===== src/rtl/sim_data_bus_router.sv =====
// Routes one core data port onto N_TGT OBI-like targets by base/mask decode, keeps
// an in-order FIFO of target ids so each response comes from the right target.
module sim_data_bus_router #(
   parameter int                       N_TGT     = 3,
   parameter int                       ADDR_W    = 32,
   parameter int                       DATA_W    = 32,
   parameter int                       MAX_OUTST = 2,
   parameter logic [N_TGT*ADDR_W-1:0]  TGT_BASE  = '0,
   parameter logic [N_TGT*ADDR_W-1:0]  TGT_MASK  = '0,
   parameter logic [ADDR_W-1:0]        EXIT_ADDR = ADDR_W'(32'h8000_0000)
) (
   input  logic                                clk_i,
   input  logic                                rst_i,
   input  logic                                m_req_i,
   output logic                                m_gnt_o,
   input  logic [ADDR_W-1:0]                   m_addr_i,
   input  logic                                m_we_i,
   input  logic [DATA_W/8-1:0]                 m_be_i,
   input  logic [DATA_W-1:0]                   m_wdata_i,
   output logic [DATA_W-1:0]                   m_rdata_o,
   output logic                                m_rvalid_o,
   output logic                                m_err_o,
   output logic [N_TGT-1:0]                    tgt_req_o,
   output logic [ADDR_W-1:0]                   tgt_addr_o,
   output logic                                tgt_we_o,
   output logic [DATA_W/8-1:0]                 tgt_be_o,
   output logic [DATA_W-1:0]                   tgt_wdata_o,
   input  logic [N_TGT-1:0]                    tgt_gnt_i,
   input  logic [N_TGT-1:0]                    tgt_rvalid_i,
   input  logic [N_TGT*DATA_W-1:0]             tgt_rdata_i,
   output logic [DATA_W-1:0]                   exit_code_o,
   output logic                                exit_valid_o,
   output logic                                proto_err_o,
   output logic [$clog2(MAX_OUTST+1)-1:0]      outstanding_o
);

   localparam int ID_W  = $clog2(N_TGT + 2);
   localparam int CNT_W = $clog2(MAX_OUTST + 1);
   localparam int PTR_W = (MAX_OUTST > 1) ? $clog2(MAX_OUTST) : 1;
   localparam int BE_W  = DATA_W / 8;
   localparam logic [ID_W-1:0] ID_EXIT = ID_W'(N_TGT);
   localparam logic [ID_W-1:0] ID_ERR  = ID_W'(N_TGT + 1);

   logic [ID_W-1:0]  sel;
   logic [ID_W-1:0]  head;
   logic [ID_W-1:0]  fifo_q [MAX_OUTST];
   logic [PTR_W-1:0] wr_ptr_q, rd_ptr_q;
   logic [CNT_W-1:0] cnt_q;
   logic             full, empty, push, pop;
   logic             sel_gnt;
   logic [N_TGT-1:0] rv_expected;
   logic             proto_hit;

   function automatic logic [PTR_W-1:0] ptr_inc(input logic [PTR_W-1:0] p);
      if (MAX_OUTST == 1) return '0;
      return (p == PTR_W'(MAX_OUTST - 1)) ? '0 : p + 1'b1;
   endfunction

   assign full          = (cnt_q == CNT_W'(MAX_OUTST));
   assign empty         = (cnt_q == '0);
   assign push          = m_req_i & m_gnt_o;
   assign pop           = m_rvalid_o;
   assign outstanding_o = cnt_q;
   assign head          = fifo_q[rd_ptr_q];

   assign tgt_addr_o  = m_addr_i;
   assign tgt_we_o    = m_we_i;
   assign tgt_be_o    = m_be_i;
   assign tgt_wdata_o = m_wdata_i;

   // Descending scan so the lowest-index matching region ends up selected.
   always_comb begin
      sel = ID_ERR;
      for (int i = N_TGT - 1; i >= 0; i--) begin
         if ((m_addr_i & TGT_MASK[i*ADDR_W +: ADDR_W]) == TGT_BASE[i*ADDR_W +: ADDR_W])
            sel = ID_W'(i);
      end
      if (m_addr_i == EXIT_ADDR) sel = ID_EXIT;
   end

   always_comb begin
      sel_gnt   = 1'b1;
      tgt_req_o = '0;
      for (int i = 0; i < N_TGT; i++) begin
         if (sel == ID_W'(i)) begin
            sel_gnt      = tgt_gnt_i[i];
            tgt_req_o[i] = m_req_i & ~full;
         end
      end
      m_gnt_o = m_req_i & ~full & sel_gnt;
   end

   always_comb begin
      m_rvalid_o  = 1'b0;
      m_rdata_o   = '0;
      m_err_o     = 1'b0;
      rv_expected = '0;
      if (!empty) begin
         if (head == ID_EXIT) begin
            m_rvalid_o = 1'b1;
            m_rdata_o  = exit_code_o;
         end else if (head == ID_ERR) begin
            m_rvalid_o = 1'b1;
            m_err_o    = 1'b1;
         end else begin
            for (int i = 0; i < N_TGT; i++) begin
               if (head == ID_W'(i)) begin
                  rv_expected[i] = 1'b1;
                  m_rvalid_o     = tgt_rvalid_i[i];
                  if (tgt_rvalid_i[i]) m_rdata_o = tgt_rdata_i[i*DATA_W +: DATA_W];
               end
            end
         end
      end
   end

   // Any rvalid from a target that is not the FIFO head is a stray response.
   assign proto_hit = |(tgt_rvalid_i & ~rv_expected);

   always_ff @(posedge clk_i) begin
      if (push) fifo_q[wr_ptr_q] <= sel;
   end

   always_ff @(posedge clk_i) begin
      if (rst_i) begin
         wr_ptr_q     <= '0;
         rd_ptr_q     <= '0;
         cnt_q        <= '0;
         exit_code_o  <= '0;
         exit_valid_o <= 1'b0;
         proto_err_o  <= 1'b0;
      end else begin
         if (push) wr_ptr_q <= ptr_inc(wr_ptr_q);
         if (pop)  rd_ptr_q <= ptr_inc(rd_ptr_q);
         if (push && !pop)      cnt_q <= cnt_q + 1'b1;
         else if (!push && pop) cnt_q <= cnt_q - 1'b1;
         if (push && sel == ID_EXIT && m_we_i) begin
            exit_valid_o <= 1'b1;
            for (int b = 0; b < BE_W; b++) begin
               if (m_be_i[b]) exit_code_o[b*8 +: 8] <= m_wdata_i[b*8 +: 8];
            end
         end
         if (proto_hit) proto_err_o <= 1'b1;
      end
   end

endmodule


===== config.mk =====
export PLATFORM = ihp-sg13g2
export DESIGN_NAME = sim_data_bus_router
export DESIGN_NICKNAME = d
export VERILOG_FILES = /design/src/rtl/sim_data_bus_router.sv
export SDC_FILE = /design/constraint.sdc
export NUM_CORES = 1
export LEC_CHECK = 0
export ABC_CLOCK_PERIOD_IN_PS = 3600
export BUFFER_PORTS_ARGS = -buffer_cell sg13g2_buf_1
export CELL_PAD_IN_SITES_DETAIL_PLACEMENT = 1
export CELL_PAD_IN_SITES_GLOBAL_PLACEMENT = 1
export CORE_AREA = 24 24 140 189
export DETAILED_ROUTE_END_ITERATION = 12
export DIE_AREA = 0 0 164 213
export GPL_ROUTABILITY_DRIVEN = 0
export HOLD_SLACK_MARGIN = 0.1
export PLACE_DENSITY = 0.95
export SLEW_MARGIN = 20
export SYNTH_ARGS = -nofsm -noshare
export SYNTH_HDL_FRONTEND = slang
export SYNTH_SLANG_ARGS = --single-unit

===== constraint.sdc =====
create_clock -name clk_i -period 3.6 [get_ports clk_i]
set_input_delay 0.54 -clock clk_i [delete_from_list [all_inputs] [get_ports clk_i]]
set_output_delay 0.54 -clock clk_i [all_outputs]
set_load 0.02 [all_outputs]

==> run_results.csv, run 1 <==
group,metric,value,unit
yosys,yosysWarnings,1,
die,start_util,27.3,%
final_layout,layout-drive-gt1-share,2.84,%
critical_path,r2r_slack,2.12,ns
clock_tree,clkLatencyLatePin,0.17,ns
critical_path,required,3.06,ns
flow_run,maxCapViolCount,0,
routing,drt_iter0_drc,108,
critical_path,endpoint,"m_rdata_o[10]",
critical_path,r2r-start,"outstanding_o[0]",
sta,finalHoldViolations,0,
critical_path,critPathLaunchType,"primary input",
yosys,yosysTopAreaCell,"dfrbpq_1",
critical_path,critPathMaxFanout,8,
final_layout,layout.nets,767,
clock_tree,clk_path_buf_depth,2,
routing,avgRoutedWirePerCell,30.3,um
routing,vias,2873,
critical_path,end_kind,"output pin",
yosys,ys_types,24,
routing,ant_nets,0,
clock_tree,clock-sinks,41,
die,core,18800,sq um
clock_tree,cts_setup_buffers,0,
worst_hold_path,hold_depth,2,
power,p_leak,0.699,uW
final_layout,insertedDiodeCount,0,
yosys,synthTopCellsByArea,"dfrbpq_1 (39%), mux2_1 (13%), buf_1 (12%), nor2b_1 (11%), a22oi_1 (7.2%)",
die,io_pins,317,
clock_tree,cts_resized,0,
final_layout,fin_area,6920,sq um
outcome,outcome,"complete, no violations",
sta,tightest_slew,0.710,ns
yosys,synthFlopType,"dfrbpq_1",
critical_path,path_class,"in -> out",
final_layout,num-fill-cells,1497,
routing,drc,0,
global_route,grtUsageTotal,6.81,%
yosys,syn_inst,362,
clock_tree,cts_buffers,9,
critical_path,r2r_cells,5,
yosys,synth.ff_latch_count,41,
final_layout,final_common_cell,"buf_1",
sta,setup_viol,0,
global_route,grt_pass1_vias,3107,
die,taps,0,
global_route,antenna_found_initial,0,
sta,drv_fanout,0,
clock_tree,ctsRootBufferMaster,"buf_8",
worst_hold_path,hold_path_class,"reg -> reg",
critical_path,r2r_end,"exit_code_o[2]",
final_layout,layout_common_cells,"buf_1 (269), nor2b_1 (65), inv_1 (46)",
clock_tree,cts_tree,"done",
global_route,grt_pass1_wl,25.4,mm
die,die_h,213,um
yosys,synth_top_area_share,39.1,%
sta,period_share,65.6,%
routing,first_pass_iters,4,
sta,max_slew_margin,71.7,%
critical_path,startpoint,"tgt_rvalid_i[0]",
yosys,ys_seq_area_share,39.1,%
critical_path,cp.arrival,1.82,ns
place,placement.io_buffers,247,
global_route,grt_max_degree,9,
sta,max_freq,0.424,GHz
clock_tree,htreeDepth,3,
final_layout,area_growth,34.7,%
sta,fin_tns_setup,0,ns
routing,vias_per_cell,4.80,
sta,rsz0062_at_grt,"false",
die,die_w,164,um
clock_tree,clkTransAtPathRegs,0.03,ns
power,vdd_drop_max,2.58,mV
global_route,grt_overflow_total,0,
sta,period_needed,2.36,ns
place,detailed_place_hpwl,16.2,mm
clock_tree,holdBufCountCts,0,
place,place_area,6670,sq um
critical_path,cpPeakStageDelay,0.56,ns
sta,finClkSkew,0.00237,ns
critical_path,crit_path_frequent_cell,"buf_1",
routing,wirelength,18.1,mm
power,power_density,162,nW/um^2
die,design.die.area,34900,sq um
yosys,synth_area,5140,sq um
critical_path,slowest_stage,"nor3_1",
critical_path,cp_cell_sequence,"buf_1 > inv_1 > nor3_1 > buf_1 > a22oi_1 > inv_1 > buf_1",
yosys,syn_avg_cell_area,14.2,sq um
sta,report.final.slew_viol_count,0,
die,num_rows,43,
-- layer usage --
metal | wire (um) | share of wire (%) | global-route usage [%] | up-vias
Metal2 | 9610 | 53 | 16.9 | 1266
Metal4 | 223 | 1.2 | 0 | 0
Metal3 | 8270 | 46 | 10.9 | 32
Metal1 | - | - | - | 1575
Metal5 | 0 | 0 | 0 | -
-- worst max-delay path, delay by kind of cell --
family	cells	cell delay (ns)
buffers and inverters	5	0.61
AOI/OAI and AO/OA	1	0.11
and+or+nand+nor	1	0.56
-- sequential cells by signal, summed over array words and instances (netlist names), named ones only --
register	cells
exit_valid_o	1
exit_code_o	32
outstanding_o	2
wr_ptr_q	1
fifo_q	2
proto_err_o	1
rd_ptr_q	1
-- cells by family after synthesis --
family / count (synthesis) / synth area share [%]
AND/OR/NAND/NOR: 110 / 20.6
multiplexers: 36 / 12.7
flip-flops: 41 / 39.1
AO/OA/AOI/OAI: 42 / 8.70
other: 2 / 0.283
XOR/XNOR: 1 / 0.283
buffers and inverters: 130 / 18.3
-- area by class of cell --
| class | instances | area, sq um | area share, % |
|---|---|---|---|
| clock buffer | 9 | 212 | 3.07 |
| clock inverter | 7 | 38.1 | 0.551 |
| inverter | 39 | 212 | 3.07 |
| multi-input combinational | 189 | 2180 | 31.4 |
| sequential | 41 | 2010 | 29.0 |
| tie | 44 | 319 | 4.62 |
| timing repair buffer | 269 | 1950 | 28.2 |
-- power by group --
part	switching (uW)	internal [uW]
combinational	111	62.4
sequential	3.97	624
clock	125	189
-- cell usage after synthesis, types with 4 or more instances --
cell,count
a22oi_1,34
and2_1,5
buf_1,87
buf_8,4
dfrbpq_1,41
inv_1,39
mux2_1,36
nand2_1,4
nor2_1,13
nor2b_1,65
nor3_1,4
nor4_2,6
o21ai_1,5
-- worst min path at each step --
stage / slack, ns / startpoint / to
floorplan: 0.29 / fifo_q[0][0] / fifo_q[0][0]
global placement: 0.29 / exit_valid_o / exit_valid_o
detailed placement: 0.30 / exit_valid_o / exit_valid_o
CTS: 0.31 / exit_valid_o / exit_valid_o
global route: 0.31 / exit_valid_o / exit_valid_o
finish: 0.30 / exit_valid_o / exit_valid_o
-- metrics by stage --
stage / instances / worst slack, ns / hold WS, ns / power [uW] / utilization [%]
after global routing: 598 / 0.984 / 0.311 / 1160 / 36.8
final: 598 / 1.24 / 0.301 / 1120 / 36.8
after detailed placement: 582 / 1.10 / 0.298 / 809 / 35.5
after CTS: 598 / 1.10 / 0.308 / 1130 / 36.8
after global placement: 582 / 1.12 / 0.295 / 804 / 35.5
after floorplan: 404 / 1.81 / 0.288 / 740 / -
Note: power is estimated with default switching activity, not from simulation.
==> run 2: changes to the inputs <==
--- a/config.mk
+++ b/config.mk
@@ -5,16 +5,16 @@
 export SDC_FILE = /design/constraint.sdc
 export NUM_CORES = 1
 export LEC_CHECK = 0
-export ABC_CLOCK_PERIOD_IN_PS = 3600
+export ABC_CLOCK_PERIOD_IN_PS = 2400
 export BUFFER_PORTS_ARGS = -buffer_cell sg13g2_buf_1
 export CELL_PAD_IN_SITES_DETAIL_PLACEMENT = 1
 export CELL_PAD_IN_SITES_GLOBAL_PLACEMENT = 1
-export CORE_AREA = 24 24 140 189
+export CORE_AREA = 24 24 144 195
 export DETAILED_ROUTE_END_ITERATION = 12
-export DIE_AREA = 0 0 164 213
+export DIE_AREA = 0 0 168 219
 export GPL_ROUTABILITY_DRIVEN = 0
 export HOLD_SLACK_MARGIN = 0.1
-export PLACE_DENSITY = 0.95
+export PLACE_DENSITY = 0.91
 export SLEW_MARGIN = 20
 export SYNTH_ARGS = -nofsm -noshare
 export SYNTH_HDL_FRONTEND = slang
==> constraint.sdc (replaced) <==
create_clock -name clk_i -period 2.4 [get_ports clk_i]
set_input_delay 0.36 -clock clk_i [delete_from_list [all_inputs] [get_ports clk_i]]
set_output_delay 0.36 -clock clk_i [all_outputs]
set_load 0.02 [all_outputs]
==> run_results.csv, run 2 (synthesized netlist as in run 1, its figures left out) <==
group,metric,value,unit
final_layout,layout_common_cells,"buf_1 (267), nor2b_1 (65), inv_1 (46)",
global_route,grtUsageTotal,6.56,%
clock_tree,ctsRootBufferMaster,"buf_8",
critical_path,cp.arrival,1.60,ns
routing,ant_nets,0,
power,vdd_drop_max,2.76,mV
clock_tree,clkTransAtPathRegs,0.03,ns
critical_path,critPathTopFamily,"buffers and inverters",
die,io_pins,317,
worst_hold_path,hold_path_class,"reg -> reg",
power,switching_share,21.6,%
global_route,grt_use_metal2,15.6,%
outcome,outcome,"complete, no violations",
critical_path,slowest_stage,"nor3_1",
clock_tree,cts_resized,0,
power,power,1680,uW
power,p_int,1310,uW
final_layout,largest_reg_flops,32,
clock_tree,clk_path_buf_depth,2,
sta,period_needed,1.96,ns
critical_path,crit_path_frequent_cell,"buf_1",
clock_tree,holdBufCountCts,0,
sta,setup_viol,0,
routing,first_pass_iters,4,
die,die_w,168,um
power,power_frac_clock,28.3,%
sta,tightest_slew,0.368,ns
final_layout,area_growth,34.7,%
sta,whs,0.312,ns
critical_path,cp_cell_sequence,"mux2_1 > nor3_1 > buf_4 > buf_1 > a22oi_1 > inv_1 > buf_1",
sta,finClkSkew,0.00337,ns
place,detailed_place_hpwl,16.2,mm
final_layout,largest_register,"exit_code_o",
power,p_switching,362,uW
power,power_frac_comb,15.5,%
power,p_leak,0.774,uW
final_layout,finish.utilization,34.7,%
clock_tree,cts_setup_buffers,0,
sta,drv_fanout,0,
routing,avgRoutedWirePerCell,30.2,um
global_route,grt_pass1_wl,25.8,mm
global_route,grt_overflow_total,0,
critical_path,r2r_slack,0.87,ns
sta,fin_tns_setup,0,ns
global_route,top_usage_layer,"Metal2",
critical_path,end_kind,"output pin",
place,pre_cts_slack,0.369,ns
sta,max_slew_margin,85.3,%
routing,drc,0,
sta,finalHoldViolations,0,
final_layout,insertedDiodeCount,0,
global_route,antenna_found_initial,0,
clock_tree,htreeDepth,3,
clock_tree,clock-sinks,41,
critical_path,critPathLaunchType,"flip-flop",
global_route,grt_max_degree,9,
place,placement.io_buffers,247,
critical_path,cpPeakStageDelay,0.33,ns
sta,period_share,81.5,%
final_layout,layout.nets,766,
critical_path,critPathMaxFanout,8,
die,taps,0,
clock_tree,clkLatencyLatePin,0.17,ns
critical_path,critPathBufInv,4,
power,power_density,242,nW/um^2
final_layout,final_common_cell,"buf_1",
critical_path,path_class,"reg -> out",
sta,fin_ws,0.444,ns
power,seqPwrFrac,56.2,%
critical_path,required,2.04,ns
routing,vias_per_cell,4.71,
routing,vias,2810,
die,design.die.area,36800,sq um
flow_run,maxCapViolCount,0,
die,num_rows,44,
sta,rsz0062_at_grt,"false",
die,die_h,219,um
final_layout,num-fill-cells,1584,
routing,drt_iter0_drc,134,
die,start_util,25.7,%
clock_tree,cts_tree,"done",
routing,wirelength,18.0,mm
die,core,20000,sq um
clock_tree,cts_buffers,9,
sta,max_freq,0.511,GHz
final_layout,layout-drive-gt1-share,3.02,%
sta,report.final.slew_viol_count,0,
global_route,grt_util_metal3,11.1,%
global_route,use_metal4,0,%
global_route,grt_pass1_vias,3129,
run 2: power groups by stage:
| stage | Sequential [uW] | Clock [uW] | Combinational (uW) |
|---|---|---|---|
| floorplan | 951 | 0 | 159 |
| global placement | 951 | 0 | 258 |
| detailed placement | 951 | 0 | 264 |
| CTS | 942 | 493 | 264 |
| global route | 943 | 517 | 291 |
| finish | 942 | 475 | 260 |
run 2: worst paths after layout:
kind                            cells after the start             start               to
worst max-delay path                                7         flip-flop    m_rdata_o[17]
worst min-delay path                                2      exit_valid_o     exit_valid_o
worst max register to register                      6  outstanding_o[0]  exit_code_o[22]
worst min register to register                      2      exit_valid_o     exit_valid_o
run 2: final cells by class:
type,count,area (sq um),share of cell area (%)
Clock buffer,9,212,3.07
Clock inverter,7,38.1,0.551
Inverter,39,212,3.07
Multi-Input combinational cell,189,2180,31.4
Sequential cell,41,2010,29.0
Tie cell,44,319,4.62
Timing Repair Buffer,268,1950,28.2
run 2: layer usage:
metal / share of wire (%) / wire length, um / vias to the layer above
Metal1: - / - / 1572
Metal2: 51 / 9270 / 1222
Metal3: 48 / 8590 / 16
Metal4: 0.79 / 143 / 0
Metal5: 0 / 0 / -
run 2: worst reg2reg max path, stage delays in order (launching register included):
cell	delay, ns
dfrbpq_1	0.25
nand2b_1	0.13
nand3_1	0.11
nor4_2	0.30
buf_1	0.16
and2_1	0.24
mux2_1	0.22
run 2: stage by stage:
stage / area (sq um) / instances
floorplan: 5440 / 404
global placement: 6670 / 581
detailed placement: 6670 / 581
CTS: 6920 / 597
global route: 6920 / 597
finish: 6920 / 597
==> run 3: changes to the inputs <==
--- a/config.mk
+++ b/config.mk
@@ -5,16 +5,16 @@
 export SDC_FILE = /design/constraint.sdc
 export NUM_CORES = 1
 export LEC_CHECK = 0
-export ABC_CLOCK_PERIOD_IN_PS = 2400
+export ABC_CLOCK_PERIOD_IN_PS = 1600
 export BUFFER_PORTS_ARGS = -buffer_cell sg13g2_buf_1
 export CELL_PAD_IN_SITES_DETAIL_PLACEMENT = 1
 export CELL_PAD_IN_SITES_GLOBAL_PLACEMENT = 1
-export CORE_AREA = 24 24 144 195
+export CORE_AREA = 24 24 149 202
 export DETAILED_ROUTE_END_ITERATION = 12
-export DIE_AREA = 0 0 168 219
+export DIE_AREA = 0 0 173 226
 export GPL_ROUTABILITY_DRIVEN = 0
 export HOLD_SLACK_MARGIN = 0.1
-export PLACE_DENSITY = 0.91
+export PLACE_DENSITY = 0.89
 export SLEW_MARGIN = 20
 export SYNTH_ARGS = -nofsm -noshare
 export SYNTH_HDL_FRONTEND = slang
==> constraint.sdc (replaced) <==
create_clock -name clk_i -period 1.6 [get_ports clk_i]
set_input_delay 0.24 -clock clk_i [delete_from_list [all_inputs] [get_ports clk_i]]
set_output_delay 0.24 -clock clk_i [all_outputs]
set_load 0.02 [all_outputs]
==> run_results.csv, run 3 (synthesized netlist as in run 1, its figures left out) <==
group,metric,value,unit
final_layout,layout.nets,781,
place,placement.io_buffers,247,
die,num_rows,46,
routing,wirelength,19.0,mm
power,vdd_drop_max,7.24,mV
sta,drv_fanout,0,
routing,wl_metal3,8.07,mm
die,core,21700,sq um
critical_path,critPathMaxFanout,8,
outcome,outcome,"complete, no violations",
routing,wl_metal4,104,um
final_layout,largest_reg_flops,32,
clock_tree,cts_tree,"done",
global_route,grt_pass1_vias,3137,
clock_tree,clock-sinks,41,
worst_hold_path,min_to,"proto_err_o",
routing,drc,0,
die,design.die.area,39100,sq um
critical_path,required,1.36,ns
routing,vias,2941,
final_layout,fin_area,7150,sq um
global_route,grtUsageTotal,6.40,%
routing,ant_nets,0,
flow_run,maxCapViolCount,0,
final_layout,final_common_cell,"buf_1",
routing,wl_metal2,10.8,mm
global_route,grt_overflow_total,0,
critical_path,cp.arrival,1.24,ns
sta,rsz0062_at_grt,"false",
routing,vias_per_cell,4.81,
critical_path,critPathLaunchType,"flip-flop",
die,start_util,23.7,%
final_layout,num-fill-cells,1722,
sta,max_slew_margin,92.1,%
sta,report.final.slew_viol_count,0,
die,taps,0,
final_layout,area_growth,39.2,%
final_layout,largest_register,"exit_code_o",
power,p_leak,0.867,uW
global_route,grt_pass1_wl,27.0,mm
clock_tree,clkTransAtPathRegs,0.03,ns
sta,finalHoldViolations,0,
routing,first_pass_iters,4,
clock_tree,ctsRootBufferMaster,"buf_8",
global_route,grt_max_degree,9,
place,detailed_place_hpwl,16.9,mm
worst_hold_path,hold_depth,3,
sta,finClkSkew,0.00196,ns
clock_tree,htreeDepth,3,
critical_path,r2r_slack,0.33,ns
sta,setup_viol,0,
die,die_w,173,um
routing,drt_iter0_drc,103,
power,power_density,355,nW/um^2
global_route,antenna_found_initial,0,
sta,tightest_slew,0.197,ns
final_layout,layout-drive-gt1-share,5.07,%
final_layout,insertedDiodeCount,0,
sta,fin_tns_setup,0,ns
critical_path,path_class,"reg -> out",
die,io_pins,317,
die,die_h,226,um
final_layout,layout_common_cells,"buf_1 (271), nor2b_1 (65), inv_1 (46)",
critical_path,r2r_cells,7,
power,power,2540,uW
critical_path,r2r-start,"outstanding_o[0]",
worst_hold_path,hold_path_class,"in -> reg",
sta,period_share,92.5,%
sta,period_needed,1.48,ns
worst_hold_path,hp-start,"tgt_rvalid_i[1]",
critical_path,end_kind,"output pin",
clock_tree,clkLatencyLatePin,0.17,ns
place,place_area,6890,sq um
routing,avgRoutedWirePerCell,31.1,um
clock_tree,holdBufCountCts,0,
critical_path,r2r_end,"exit_code_o[3]",
clock_tree,cts_buffers,9,
sta,max_freq,0.676,GHz
clock_tree,clk_path_buf_depth,2,
-- run 3: cell types whose count changed in the layout (fill, tap and decap cells not counted) --
| cell | change |
|---|---|
| buf_8 | +6 |
| buf_1 | +4 |
| buf_2 | +4 |
| and2_1 | -1 |
| and2_2 | +1 |
| buf_4 | +1 |
| nor3_1 | -1 |
| nor3_2 | +1 |
-- run 3: critical path, stage by stage (launching register included) --
cell and delay [ns]:
dfrbpq_1 0.18, mux2_1 0.21, nor3_2 0.13, buf_8 0.12
buf_1 0.15, a22oi_1 0.10, inv_1 0.05, buf_1 0.13
-- run 3: stage by stage --
step	instances	hold slack, ns	setup slack (ns)	utilization, %
after detailed placement	596	0.305	0.0639	31.7
after global placement	596	0.293	0.0801	31.7
after global routing	612	0.270	0.0105	32.9
final	612	0.275	0.120	32.9
after CTS	612	0.261	0.0292	32.9
after floorplan	404	0.288	0.321	-
-- run 3: how the worst max path moves through the flow --
stage	startpoint	to	slack (ns)	depth (start not counted)
after floorplan	m_addr_i[22]	exit_code_o[0]	0.32	6
after global placement	m_addr_i[1]	exit_code_o[2]	0.08	8
after detailed placement	m_addr_i[1]	exit_code_o[3]	0.06	8
after CTS	flip-flop	m_rdata_o[19]	0.03	7
after global routing	fifo_q[0][0]	m_rdata_o[1]	0.01	6
final	flip-flop	m_rdata_o[19]	0.12	7
-- run 3: what timing repair did --
action	in CTS	in global routing
pin swaps	0	1
setup buffers	0	0
resized for setup	1	1
setup endpoints to repair	2	22
cloned	0	0
-- run 3: final cells by class --
class	instances	area (sq um)	share of cell area, %
clock buffers	9	212	2.97
clock inverters	7	38.1	0.533
inverters	39	212	2.97
multi-input cells	189	2180	30.6
flip-flops and latches	41	2010	28.1
tie cells	44	319	4.47
repair buffers	283	2170	30.4
-- run 3: power by group --
part / total (uW) / switching [uW] / internal (uW)
sequential: 1410 / 8.47 / 1400
combinational: 409 / 259 / 150
clock: 717 / 290 / 426
total: 2540 / 557 / 1980
-- run 3: metal layers --
layer | part of all wire, % | vias up | global-route usage (%)
Metal4 | 0.55 | 0 | 0
Metal3 | 42 | 20 | 9.55
Metal5 | 0 | - | 0
Metal1 | - | 1612 | -
Metal2 | 57 | 1309 | 16.9
